[src/rtl/rf_write_arbiter_pkg.sv]
// Shared types and constants for the register-file write arbiter.
// Optional feature macro used by the top: WB_BYPASS_EN (read-port forwarding).
package rf_pkg;

    localparam int REG_ADDR_W = 5;
    localparam int NUM_REGS   = 32;

    typedef enum logic {
        WB_IDLE  = 1'b0,
        WB_CLEAR = 1'b1
    } wb_state_e;

    // Cyclic increment of an index in 0..n-1.
    function automatic int wrap_inc(input int idx, input int n);
        int nxt;
        nxt = idx + 1;
        if (nxt >= n) begin
            nxt = 0;
        end else begin
            nxt = nxt;
        end
        return nxt;
    endfunction

endpackage

[src/rtl/rf_write_arbiter_rr_arbiter.sv]
// Combinational round-robin arbiter: grants the first asserted request
// found by searching cyclically upward from rr_ptr.
module rr_arbiter #(
    parameter int NUM_REQ = 3,
    parameter int IDX_W   = 2
) (
    input  logic [NUM_REQ-1:0] req,
    input  logic [IDX_W-1:0]   rr_ptr,
    output logic [NUM_REQ-1:0] grant,
    output logic [IDX_W-1:0]   grant_idx,
    output logic               grant_valid
);

    int idx_s;

    // Walk offsets from farthest to nearest so the nearest valid requester wins.
    always_comb begin
        grant       = '0;
        grant_idx   = '0;
        grant_valid = 1'b0;
        idx_s       = 0;
        for (int k = NUM_REQ - 1; k >= 0; k--) begin
            idx_s = (int'(rr_ptr) + k) % NUM_REQ;
            if (req[idx_s]) begin
                grant        = '0;
                grant[idx_s] = 1'b1;
                grant_idx    = IDX_W'(idx_s);
                grant_valid  = 1'b1;
            end else begin
                grant_valid = grant_valid;
            end
        end
    end

endmodule

[src/rtl/rf_write_arbiter.sv]
// Register-file write-port arbiter: round-robin sharing of the single write
// port among NUM_REQ writeback sources, with a registered output stage and a
// sequenced x1..x31 clear sweep.
// Optional macro WB_BYPASS_EN adds two combinational read-forwarding ports.
module rf_write_arbiter
    import rf_pkg::*;
#(
    parameter int WIDTH   = 32,
    parameter int NUM_REQ = 3
) (
    input  logic                        clk,
    input  logic                        rst,
    input  logic [NUM_REQ-1:0]          req_valid,
    input  logic [NUM_REQ*5-1:0]        req_addr,
    input  logic [NUM_REQ*WIDTH-1:0]    req_data,
    output logic [NUM_REQ-1:0]          req_ready,
    input  logic                        clear_req,
    output logic                        clear_busy,
    output logic [WIDTH-1:0]            rf_write_data,
    output logic [4:0]                  rf_write_addr,
    output logic                        rf_en
`ifdef WB_BYPASS_EN
    ,
    input  logic [4:0]                  rd_addr_a,
    input  logic [4:0]                  rd_addr_b,
    input  logic [WIDTH-1:0]            rd_data_a_in,
    input  logic [WIDTH-1:0]            rd_data_b_in,
    output logic [WIDTH-1:0]            rd_data_a,
    output logic [WIDTH-1:0]            rd_data_b
`endif
);

    localparam int IDX_W = (NUM_REQ > 1) ? $clog2(NUM_REQ) : 1;

    wb_state_e              state_r;
    logic [IDX_W-1:0]       rr_ptr_r;
    logic [REG_ADDR_W-1:0]  sweep_cnt_r;

    logic [NUM_REQ-1:0]     grant_s;
    logic [IDX_W-1:0]       grant_idx_s;
    logic                   grant_valid_s;
    logic                   accept_s;
    logic [REG_ADDR_W-1:0]  sel_addr_s;
    logic [WIDTH-1:0]       sel_data_s;

    rr_arbiter #(
        .NUM_REQ (NUM_REQ),
        .IDX_W   (IDX_W)
    ) u_rr_arbiter (
        .req         (req_valid),
        .rr_ptr      (rr_ptr_r),
        .grant       (grant_s),
        .grant_idx   (grant_idx_s),
        .grant_valid (grant_valid_s)
    );

    // Grants are only issued in idle, out of reset, and when no clear is starting.
    always_comb begin
        if (rst && (state_r == WB_IDLE) && !clear_req) begin
            accept_s = grant_valid_s;
        end else begin
            accept_s = 1'b0;
        end
    end

    assign req_ready = accept_s ? grant_s : '0;

    // One-hot AND-OR mux of the granted requester's address and data.
    always_comb begin
        sel_addr_s = '0;
        sel_data_s = '0;
        for (int i = 0; i < NUM_REQ; i++) begin
            sel_addr_s = sel_addr_s | ({REG_ADDR_W{grant_s[i]}} & req_addr[i*5 +: 5]);
            sel_data_s = sel_data_s | ({WIDTH{grant_s[i]}} & req_data[i*WIDTH +: WIDTH]);
        end
    end

    // Write FSM: output register, round-robin pointer and clear sweep counter.
    always_ff @(posedge clk or negedge rst) begin
        if (!rst) begin
            state_r       <= WB_IDLE;
            rr_ptr_r      <= '0;
            sweep_cnt_r   <= '0;
            clear_busy    <= 1'b0;
            rf_en         <= 1'b0;
            rf_write_addr <= 5'd0;
            rf_write_data <= '0;
        end else begin
            case (state_r)
                WB_IDLE: begin
                    if (clear_req) begin
                        state_r     <= WB_CLEAR;
                        sweep_cnt_r <= 5'd1;
                        clear_busy  <= 1'b1;
                        rf_en       <= 1'b0;
                    end else if (accept_s) begin
                        // x0 writes are consumed but never reach the register file.
                        rf_en         <= (sel_addr_s != 5'd0);
                        rf_write_addr <= sel_addr_s;
                        rf_write_data <= sel_data_s;
                        rr_ptr_r      <= IDX_W'(wrap_inc(int'(grant_idx_s), NUM_REQ));
                    end else begin
                        rf_en <= 1'b0;
                    end
                end
                WB_CLEAR: begin
                    rf_en         <= 1'b1;
                    rf_write_addr <= sweep_cnt_r;
                    rf_write_data <= '0;
                    if (sweep_cnt_r == 5'd31) begin
                        state_r     <= WB_IDLE;
                        clear_busy  <= 1'b0;
                        sweep_cnt_r <= 5'd0;
                    end else begin
                        sweep_cnt_r <= sweep_cnt_r + 5'd1;
                    end
                end
                default: begin
                    state_r    <= WB_IDLE;
                    clear_busy <= 1'b0;
                    rf_en      <= 1'b0;
                end
            endcase
        end
    end

`ifdef WB_BYPASS_EN
    // Forward the in-flight write to read port a when addresses match (never x0).
    always_comb begin
        if (rf_en && (rf_write_addr == rd_addr_a) && (rd_addr_a != 5'd0)) begin
            rd_data_a = rf_write_data;
        end else begin
            rd_data_a = rd_data_a_in;
        end
    end

    // Forward the in-flight write to read port b when addresses match (never x0).
    always_comb begin
        if (rf_en && (rf_write_addr == rd_addr_b) && (rd_addr_b != 5'd0)) begin
            rd_data_b = rf_write_data;
        end else begin
            rd_data_b = rd_data_b_in;
        end
    end
`endif

endmodule

[config.mk]
export PLATFORM = asap7
export DESIGN_NAME = rf_write_arbiter
export DESIGN_NICKNAME = d
export VERILOG_FILES = /design/src/rtl/rf_write_arbiter_pkg.sv /design/src/rtl/rf_write_arbiter_rr_arbiter.sv /design/src/rtl/rf_write_arbiter.sv
export SDC_FILE = /design/constraint.sdc
export NUM_CORES = 1
export LEC_CHECK = 0
export ABC_AREA = 1
export BUFFER_PORTS_ARGS = -buffer_cell BUFx2_ASAP7_75t_R
export CAP_MARGIN = 40
export CORE_ASPECT_RATIO = 0.7
export CORE_MARGIN = 1.2
export CORE_UTILIZATION = 30
export CORNER = WC
export CTS_BUF_LIST = BUFx4_ASAP7_75t_R
export DETAILED_ROUTE_END_ITERATION = 8
export HOLD_SLACK_MARGIN = 8.0
export PLACE_DENSITY = 0.57
export SYNTH_ARGS = -nofsm -noshare
export SYNTH_HDL_FRONTEND = slang
export SYNTH_HIERARCHICAL = 1
export SYNTH_MINIMUM_KEEP_SIZE = 0
export SYNTH_SLANG_ARGS = --single-unit
[constraint.sdc]
# times in ps, capacitances in fF
create_clock -name clk -period 750 [get_ports clk]
set_input_delay 150 -clock clk [delete_from_list [all_inputs] [get_ports clk]]
set_output_delay 150 -clock clk [all_outputs]
set_load 2 [all_outputs]
[asap7_excerpts/config.mk]
# From asap7/config.mk (excerpt)
# The design's config.mk overrides what is set with ?=.
export DONT_USE_CELLS          = *x1p*_ASAP7* *xp*_ASAP7*
export DONT_USE_CELLS          += SDF* ICG*
export MIN_ROUTING_LAYER       ?= M2
export MIN_CLK_ROUTING_LAYER   ?= M4
export MAX_ROUTING_LAYER       ?= M7
[asap7_excerpts/tech.lef]
# From asap7/lef/asap7_tech_1x_201209.lef (excerpt)
LAYER M1
  TYPE ROUTING ;
  DIRECTION VERTICAL ;
  PITCH 0.036 ;
  WIDTH 0.018 ;
END M1
LAYER M2
  TYPE ROUTING ;
  DIRECTION HORIZONTAL ;
  WIDTH 0.018 ;
  PITCH 0.045 0.036 ;
END M2
LAYER M3
  TYPE ROUTING ;
  DIRECTION VERTICAL ;
  PITCH 0.036 ;
  WIDTH 0.018 ;
END M3
LAYER M4
  TYPE ROUTING ;
  DIRECTION HORIZONTAL ;
  PITCH 0.048 ;
  WIDTH 0.024 ;
END M4
LAYER M5
  TYPE ROUTING ;
  DIRECTION VERTICAL ;
  PITCH 0.048 ;
  WIDTH 0.024 ;
END M5
LAYER M6
  TYPE ROUTING ;
  DIRECTION HORIZONTAL ;
  PITCH 0.064 ;
  WIDTH 0.032 ;
END M6
LAYER M7
  TYPE ROUTING ;
  DIRECTION VERTICAL ;
  PITCH 0.064 ;
  WIDTH 0.032 ;
  TYPE ROUTING ;
  DIRECTION VERTICAL ;
END M7
# From asap7/lef/asap7sc7p5t_28_R_1x_220121a.lef (excerpt)
SITE asap7sc7p5t
  CLASS CORE ;
  SIZE 0.054 BY 0.270 ;
END asap7sc7p5t
[asap7_excerpts/setRC.tcl]
# From asap7/setRC.tcl (excerpt)
# Resistance in kohm and capacitance in fF, per um of wire. Final timing uses extracted values instead.
set_layer_rc -layer M2 -resistance 4.62311E-02 -capacitance 1.84542E-01
set_layer_rc -layer M3 -resistance 3.63251E-02 -capacitance 1.53955E-01
set_layer_rc -layer M4 -resistance 2.03083E-02 -capacitance 1.89434E-01
set_layer_rc -layer M5 -resistance 1.93005E-02 -capacitance 1.71593E-01
set_layer_rc -layer M6 -resistance 1.18619E-02 -capacitance 1.76146E-01
set_layer_rc -layer M7 -resistance 1.25311E-02 -capacitance 1.47030E-01
set_wire_rc -signal -resistance 3.23151E-02 -capacitance 1.73323E-01
set_wire_rc -clock -resistance 5.13971E-02 -capacitance 1.44549E-01
[asap7_excerpts/cells.lib]
/* Excerpt of the cell library that the flow read, with its values unchanged. It holds, for a
   selection of cell families, the type with the most total area after synthesis. It also covers
   part of the worst setup path after synthesis. Delay tables are given for some arcs of that path.
   The other tables are samples, cut to their first index points. All files have the units and
   conditions of the first. Other cells, attributes and tables are omitted. */
/* asap7/lib/NLDM/asap7sc7p5t_AO_RVT_SS_nldm_211120.lib.gz */
library (asap7sc7p5t_AO_RVT_SS_nldm_211120) {
  delay_model : table_lookup;
  capacitive_load_unit (1,ff);
  leakage_power_unit : "1pW";
  time_unit : "1ps";
  voltage_unit : "1V";
  nom_temperature : 100;
  nom_voltage : 0.63;
  operating_conditions (PVT_0P63V_100C) {
    process : 1;
    temperature : 100;
    voltage : 0.63;
  }
  cell (AOI21x1_ASAP7_75t_R) {
    area : 0.11664;
    leakage_power () {
      value : 1808.77;
    }
    pin (Y) {
      direction : output;
      function : "(!A1 * !B) + (!A2 * !B)";
    }
    pin (A1) {
      direction : input;
      capacitance : 1.02945;
    }
    pin (A2) {
      direction : input;
      capacitance : 0.885352;
    }
    pin (B) {
      direction : input;
      capacitance : 1.06635;
    }
  }
}
/* asap7/lib/NLDM/asap7sc7p5t_INVBUF_RVT_SS_nldm_220122.lib.gz */
library (asap7sc7p5t_INVBUF_RVT_SS_nldm_211120) {
  lu_table_template (delay_template_7x7_x1) {
    variable_1 : input_net_transition;
    variable_2 : total_output_net_capacitance;
  }
  cell (BUFx2_ASAP7_75t_R) {
    area : 0.0729;
    pin (Y) {
      direction : output;
      function : "A";
      timing () {
        related_pin : "A";
        timing_sense : positive_unate;
        timing_type : combinational;
        cell_rise (delay_template_7x7_x1) {
          index_1 ("5, 10, 20, 40, 80, 160, 320");
          index_2 ("1.44, 2.88, 5.76, 11.52, 23.04, 46.08, 92.16");
          values ( \
            "24.4071, 29.7048, 39.3654, 58.0474, 95.0163, 168.819, 316.285", \
            "26.3042, 31.6256, 41.1868, 59.9505, 96.839, 170.67, 318.201", \
            "29.897, 35.1704, 44.8399, 63.53, 100.531, 174.337, 321.807", \
            "36.702, 41.9959, 51.6744, 70.2806, 107.291, 181.112, 328.579", \
            "46.8935, 52.3365, 62.1418, 80.8792, 117.768, 191.583, 339.081", \
            "60.9308, 66.7068, 76.5867, 95.437, 132.318, 205.994, 353.48", \
            "79.8397, 86.3696, 96.8407, 115.442, 152.355, 226.391, 373.977" \
          );
        }
      }
    }
    pin (A) {
      direction : input;
      capacitance : 0.5065;
    }
  }
  cell (INVx1_ASAP7_75t_R) {
    area : 0.04374;
    leakage_power () {
      value : 707.158;
    }
    pin (Y) {
      direction : output;
      function : "!A";
    }
    pin (A) {
      direction : input;
      capacitance : 0.578766;
    }
  }
}
/* asap7/lib/NLDM/asap7sc7p5t_OA_RVT_SS_nldm_211120.lib.gz */
library (asap7sc7p5t_OA_RVT_SS_nldm_211120) {
  cell (OAI21x1_ASAP7_75t_R) {
    area : 0.11664;
    leakage_power () {
      value : 1909.21;
    }
    pin (Y) {
      direction : output;
      function : "(!A1 * !A2) + (!B)";
    }
    pin (A1) {
      direction : input;
      capacitance : 1.02824;
    }
    pin (A2) {
      direction : input;
      capacitance : 0.874367;
    }
    pin (B) {
      direction : input;
      capacitance : 1.16756;
    }
  }
}
/* asap7/lib/NLDM/asap7sc7p5t_SEQ_RVT_SS_nldm_220123.lib */
library (asap7sc7p5t_SEQ_RVT_SS_nldm_220123) {
  power_lut_template (passive_power_template_7x1) {
    variable_1 : input_transition_time;
  }
  cell (DFFASRHQNx1_ASAP7_75t_R) {
    area : 0.37908;
    leakage_power () {
      value : 4004.39;
    }
    pin (QN) {
      direction : output;
      function : "IQN";
    }
    pin (CLK) {
      direction : input;
      capacitance : 0.433982;
      internal_power () {
        when : "(!D * !RESETN * !SETN * !QN)";
        rise_power (passive_power_template_7x1) {
          index_1 ("5, 10");
          values ( \
            "0.212268, 0.210696" \
          );
        }
      }
    }
    pin (D) {
      direction : input;
      capacitance : 0.527811;
    }
    pin (RESETN) {
      direction : input;
      capacitance : 0.704025;
    }
    pin (SETN) {
      direction : input;
      capacitance : 1.02641;
    }
    ff (IQN,IQNN) {
      clear : "!SETN";
      clocked_on : "CLK";
      next_state : "!D";
      preset : "!RESETN";
    }
  }
}
/* asap7/lib/NLDM/asap7sc7p5t_SIMPLE_RVT_SS_nldm_211120.lib.gz */
library (asap7sc7p5t_SIMPLE_RVT_SS_nldm_211120) {
  lu_table_template (delay_template_7x7_x1) {
    variable_1 : input_net_transition;
    variable_2 : total_output_net_capacitance;
  }
  power_lut_template (power_template_7x7_x1) {
    variable_1 : input_transition_time;
    variable_2 : total_output_net_capacitance;
  }
  cell (NAND2x1_ASAP7_75t_R) {
    area : 0.08748;
    leakage_power () {
      value : 1019.9;
    }
    pin (Y) {
      direction : output;
      function : "(!A) + (!B)";
      internal_power () {
        related_pin : "B";
        rise_power (power_template_7x7_x1) {
          index_1 ("5, 10");
          index_2 ("0.72, 1.44");
          values ( \
            "0.154834, 0.159677", \
            "0.148475, 0.154539" \
          );
        }
      }
    }
    pin (A) {
      direction : input;
      capacitance : 0.924899;
    }
    pin (B) {
      direction : input;
      capacitance : 0.924444;
    }
  }
  cell (NOR2x1_ASAP7_75t_R) {
    area : 0.08748;
    pin (Y) {
      direction : output;
      function : "(!A * !B)";
      timing () {
        related_pin : "A";
        timing_sense : negative_unate;
        timing_type : combinational;
        cell_fall (delay_template_7x7_x1) {
          index_1 ("5, 10, 20, 40, 80, 160, 320");
          index_2 ("0.72, 1.44, 2.88, 5.76, 11.52, 23.04, 46.08");
          values ( \
            "12.0386, 15.6286, 22.8026, 36.8278, 64.767, 120.513, 231.886", \
            "13.7228, 17.4208, 24.5666, 38.6405, 66.4963, 122.243, 233.643", \
            "17.4058, 21.118, 28.2535, 42.3532, 70.3399, 125.952, 237.205", \
            "23.6587, 28.3449, 35.9602, 49.8647, 77.89, 133.478, 244.721", \
            "32.5823, 38.8807, 49.1963, 65.5221, 93.3472, 148.663, 259.699", \
            "45.3184, 54.0087, 68.5181, 90.6727, 124.382, 180.645, 290.304", \
            "63.9678, 75.7201, 95.4401, 126.185, 173.026, 242.659, 353.637" \
          );
        }
      }
    }
    pin (A) {
      direction : input;
      capacitance : 0.940205;
    }
    pin (B) {
      direction : input;
      capacitance : 0.955654;
    }
  }
}
### Use of the excerpt's cells after synthesis

Cells by type
* DFFASRHQNx1: count 47, area of all instances 17.817 um2
* NAND2x1: count 60, area of all instances 5.249 um2
* AOI21x1: count 37, area of all instances 4.316 um2
* OAI21x1: count 36, area of all instances 4.199 um2
* INVx1: count 57, area of all instances 2.493 um2
* NOR2x1: count 17, area of all instances 1.487 um2
* BUFx2: count 15, area of all instances 1.094 um2
* types not in the excerpt (18): count 80, area of all instances 10.206 um2
* total: count 349, area of all instances 46.860 um2

### Slew, load and delay along the worst setup path after synthesis

Ideal clock, no wire load.

* path type: flip-flop to output port
* clock arrival at the launching flip-flop: 0.0 ps

Arcs
* DFFASRHQNx1: timing arc CLK -> QN, edge in and out rise -> fall, slew at the input 0.0 ps, fanout 2, load capacitance 1.52 fF, cell delay 88.6 ps
* INVx1: timing arc A -> Y, edge in and out fall -> rise, slew at the input 45.7 ps, fanout 6, load capacitance 5.32 fF, cell delay 54.6 ps
* NOR2x1: timing arc A -> Y, edge in and out rise -> fall, slew at the input 82.4 ps, fanout 2, load capacitance 1.60 fF, cell delay 40.5 ps
* OAI21x1: timing arc A1 -> Y, edge in and out fall -> rise, slew at the input 40.2 ps, fanout 3, load capacitance 3.30 fF, cell delay 42.4 ps
* NAND3x1: timing arc A -> Y, edge in and out rise -> fall, slew at the input 61.4 ps, fanout 2, load capacitance 2.04 fF, cell delay 29.7 ps
* OAI21x1: timing arc A1 -> Y, edge in and out fall -> rise, slew at the input 36.9 ps, fanout 2, load capacitance 1.43 fF, cell delay 29.4 ps
* BUFx2: timing arc A -> Y, edge in and out rise -> rise, slew at the input 37.3 ps, fanout 10, load capacitance 8.26 fF, cell delay 58.8 ps
* BUFx2: timing arc A -> Y, edge in and out rise -> rise, slew at the input 63.9 ps, fanout 10, load capacitance 9.63 fF, cell delay 70.5 ps
* AND2x2: timing arc A -> Y, edge in and out rise -> rise, slew at the input 74.0 ps, fanout 1, load capacitance 2.00 fF, cell delay 45.9 ps

* arrival: 460.4 ps
* data required time: 600.0 ps
* slack: 139.6 ps

==> impl_metrics.toml <==
[status]
outcome = "complete, no violations"

[drt]
drt-m2-wl_microns = 526
wl_per_cell_microns = 1.99
via_per_inst = 6.26
drc = 0
dr.pass1.iters = 2
route.vias.total = 3900
dr_wl_m3_microns = 484
antenna_left = 0
drt_iter0_markers = 41
wl_m4_microns = 151
drt_wl_total_microns = 1240

[synth]
syn_avg_cell_area_sq_um = 0.134
ys.flop_type = "DFFASRHQNx1"
ys_seq_area_share_pct = 38.0
synth-seq-cells = 47
synth.distinct_cells = 25
ys_top_cells_by_area = "DFFASRHQNx1 38%, NAND2x1 11%, AOI21x1 9.2%"
ys_async_sr_fraction_pct = 100
yosysTopAreaCell = "DFFASRHQNx1"
synth.most_common_cell = "NAND2x1"
synthesis.area_sq_um = 46.9
synth_common_cells = "60 x NAND2x1, 57 x INVx1, 47 x DFFASRHQNx1"
yosysWarnings = 33
syn_inst = 349
synth.top_cell.area_share_pct = 38.0

[timing]
fin_crit_ps = 659
worst_pin_slew_ps = 221
rsz0062_at_grt = "no"
min_period_over_period_pct = 87.9
whs_ps = 92.7
fmax_mhz = 1520
fin_skew_ps = 5.36
relSlewSlack_pct = 31.1
finalSetupViolCount = 0
slew_violations = 0
hold_viol = 0
setup_tns_ps = 0

[clocking]
root_buffer = "BUFx4"
h-tree-depth = 2
cts_resized = 0
cts.sinks = 47
clock_latency_ps = 83
clockBufferDepth = 2
postCtsSetupBuffers = 0
clk_pin_slew_ps = 42
cts_tree = "done"
cts_buffers = 5
postCtsHoldBufs = 0

[global_route]
grt.total_usage_pct = 6.54
grt_start_max_net_pins = 48
grt-ovfl-total = 0
grt_pass1_wl_microns = 1870
first_global_vias = 3686

[hold_path]
hp-class = "in -> reg"

[place]
portBuffers = 158
dp.cells = 615
post-dp-hpwl_microns = 981
place.gp.congestion = 0.527

[worst_setup_path]
crit_type = "reg -> out"
cp_max_fo = 7
cp-end-kind = "primary output"
crit_arrival_ps = 509
startpoint_type = "flip-flop"
required_ps = 600
rrSetupSlack_ps = 158

[finish]
seqCellArea_sq_um = 17.8
drive_above_1_share_pct = 34.7
syn_to_final_growth_pct = 31.6
multiInputGateArea_sq_um = 23.9
antenna-diode-count = 0
n_fill_cell = 822
stdcell_count = 623
fin_nets = 663

[floorplan]
start_util_pct = 30.8
io_pins = 159
die_y_microns = 12.9
dieWidth_microns = 17.3
core_area_sq_um = 152
die_area_sq_um = 223
core.rowCount = 38

[pwr]
max-vdd-ir-drop_mv = 1.38
p_leak_nw = 621
cellPowerDensity_nw_per_um2 = 4540
p_seq_share_pct = 23.4
p_sw_uw = 140
swShare_pct = 49.9
p_clk_share_pct = 11.2
intPower_uw = 140
comb_power_share_pct = 65.4

[run]
cap_violations = 0
-- worst paths after layout --
path,end,cells after the start,start
setup / recovery,req_ready[0],7,rr_ptr_r[1]
hold / removal,rf_write_data[19],3,req_data[19]
setup reg to reg,rf_en,10,rr_ptr_r[1]
hold reg to reg,clear_busy,2,clear_busy
max in group asynchronous,rf_write_data[12],2,rst
min in group asynchronous,rf_write_data[2],2,rst
-- layout by cell type (no fill, tap or decap), drive strengths merged --
master     count
AND2           5
AND3           4
AO21           5
AO22          32
AOI21         37
AOI22          5
BUF          172
DFFASRHQN     47
INV           62
NAND2         60
NAND3          5
NOR2          19
NOR3           4
OA21           5
OAI21         36
OR2            1
OR3            1
TIEHI         47
-- flip-flops by register name (all words and copies together) (netlist names) --
register       count
rf_write_addr      5
state_r            1
clear_busy         1
rf_write_data     32
rf_en              1
sweep_cnt_r        5
rr_ptr_r           2
-- metrics by stage --
stage | setup slack (ps) | total power, mW | util [%] | area (sq um)
floorplan | 140 | 0.223 | - | 48.9
global placement | 163 | 0.250 | 40.0 | 60.9
detailed placement | 153 | 0.252 | 40.0 | 60.9
CTS | 82.5 | 0.283 | 40.5 | 61.7
global route | 62.7 | 0.296 | 40.5 | 61.7
finish | 90.6 | 0.280 | 40.5 | 61.7
-- area by class of cell --
cell class                 count  share of cell area [%]
clock inverter                 2                   0.236
tie                           47                    3.33
inverter                      60                    4.45
sequential                    47                    28.9
tap                           76                    3.59
timing repair buffer         166                    19.7
clock buffer                   6                   0.993
multi-input combinational    219                    38.8
-- per-layer routing --
metal / track usage (%) / part of all wire, % / up-vias
M6: 0 / 0 / 0
M7: 0 / 0 / -
M3: 10.9 / 39 / 278
M1: - / - / 1481
M4: 3.37 / 12 / 84
M2: 16.0 / 42 / 2057
M5: 2.20 / 6.3 / 0
-- power by group through the flow --
| stage | combinational (mW) | clock [mW] | sequential [mW] |
|---|---|---|---|
| global placement | 0.183 | 0 | 0.0670 |
| global route | 0.195 | 0.0346 | 0.0664 |
| CTS | 0.185 | 0.0323 | 0.0657 |
| detailed placement | 0.185 | 0 | 0.0671 |
| finish | 0.183 | 0.0314 | 0.0656 |
| floorplan | 0.156 | 0 | 0.0664 |
-- cell families (layout without fill, tap and decap cells) --
group                  after synthesis  after routing  synth area share, %
flip-flops                          47             47                 38.0
AND/OR/NAND/NOR                     99             99                 20.3
other                                1             47               0.0933
AO/OA/AOI/OAI                      120            120                 30.7
buffers and inverters               82            234                 10.9
-- critical path: stages, from the launching register on --
cell         delay [ps]
DFFASRHQNx1         103
INVx1                58
NOR2x1               44
OAI21x1              47
NAND3x1              32
OAI21x1              63
AND2x2               45
BUFx2                33
Note: power is estimated with default switching activity, not from simulation.
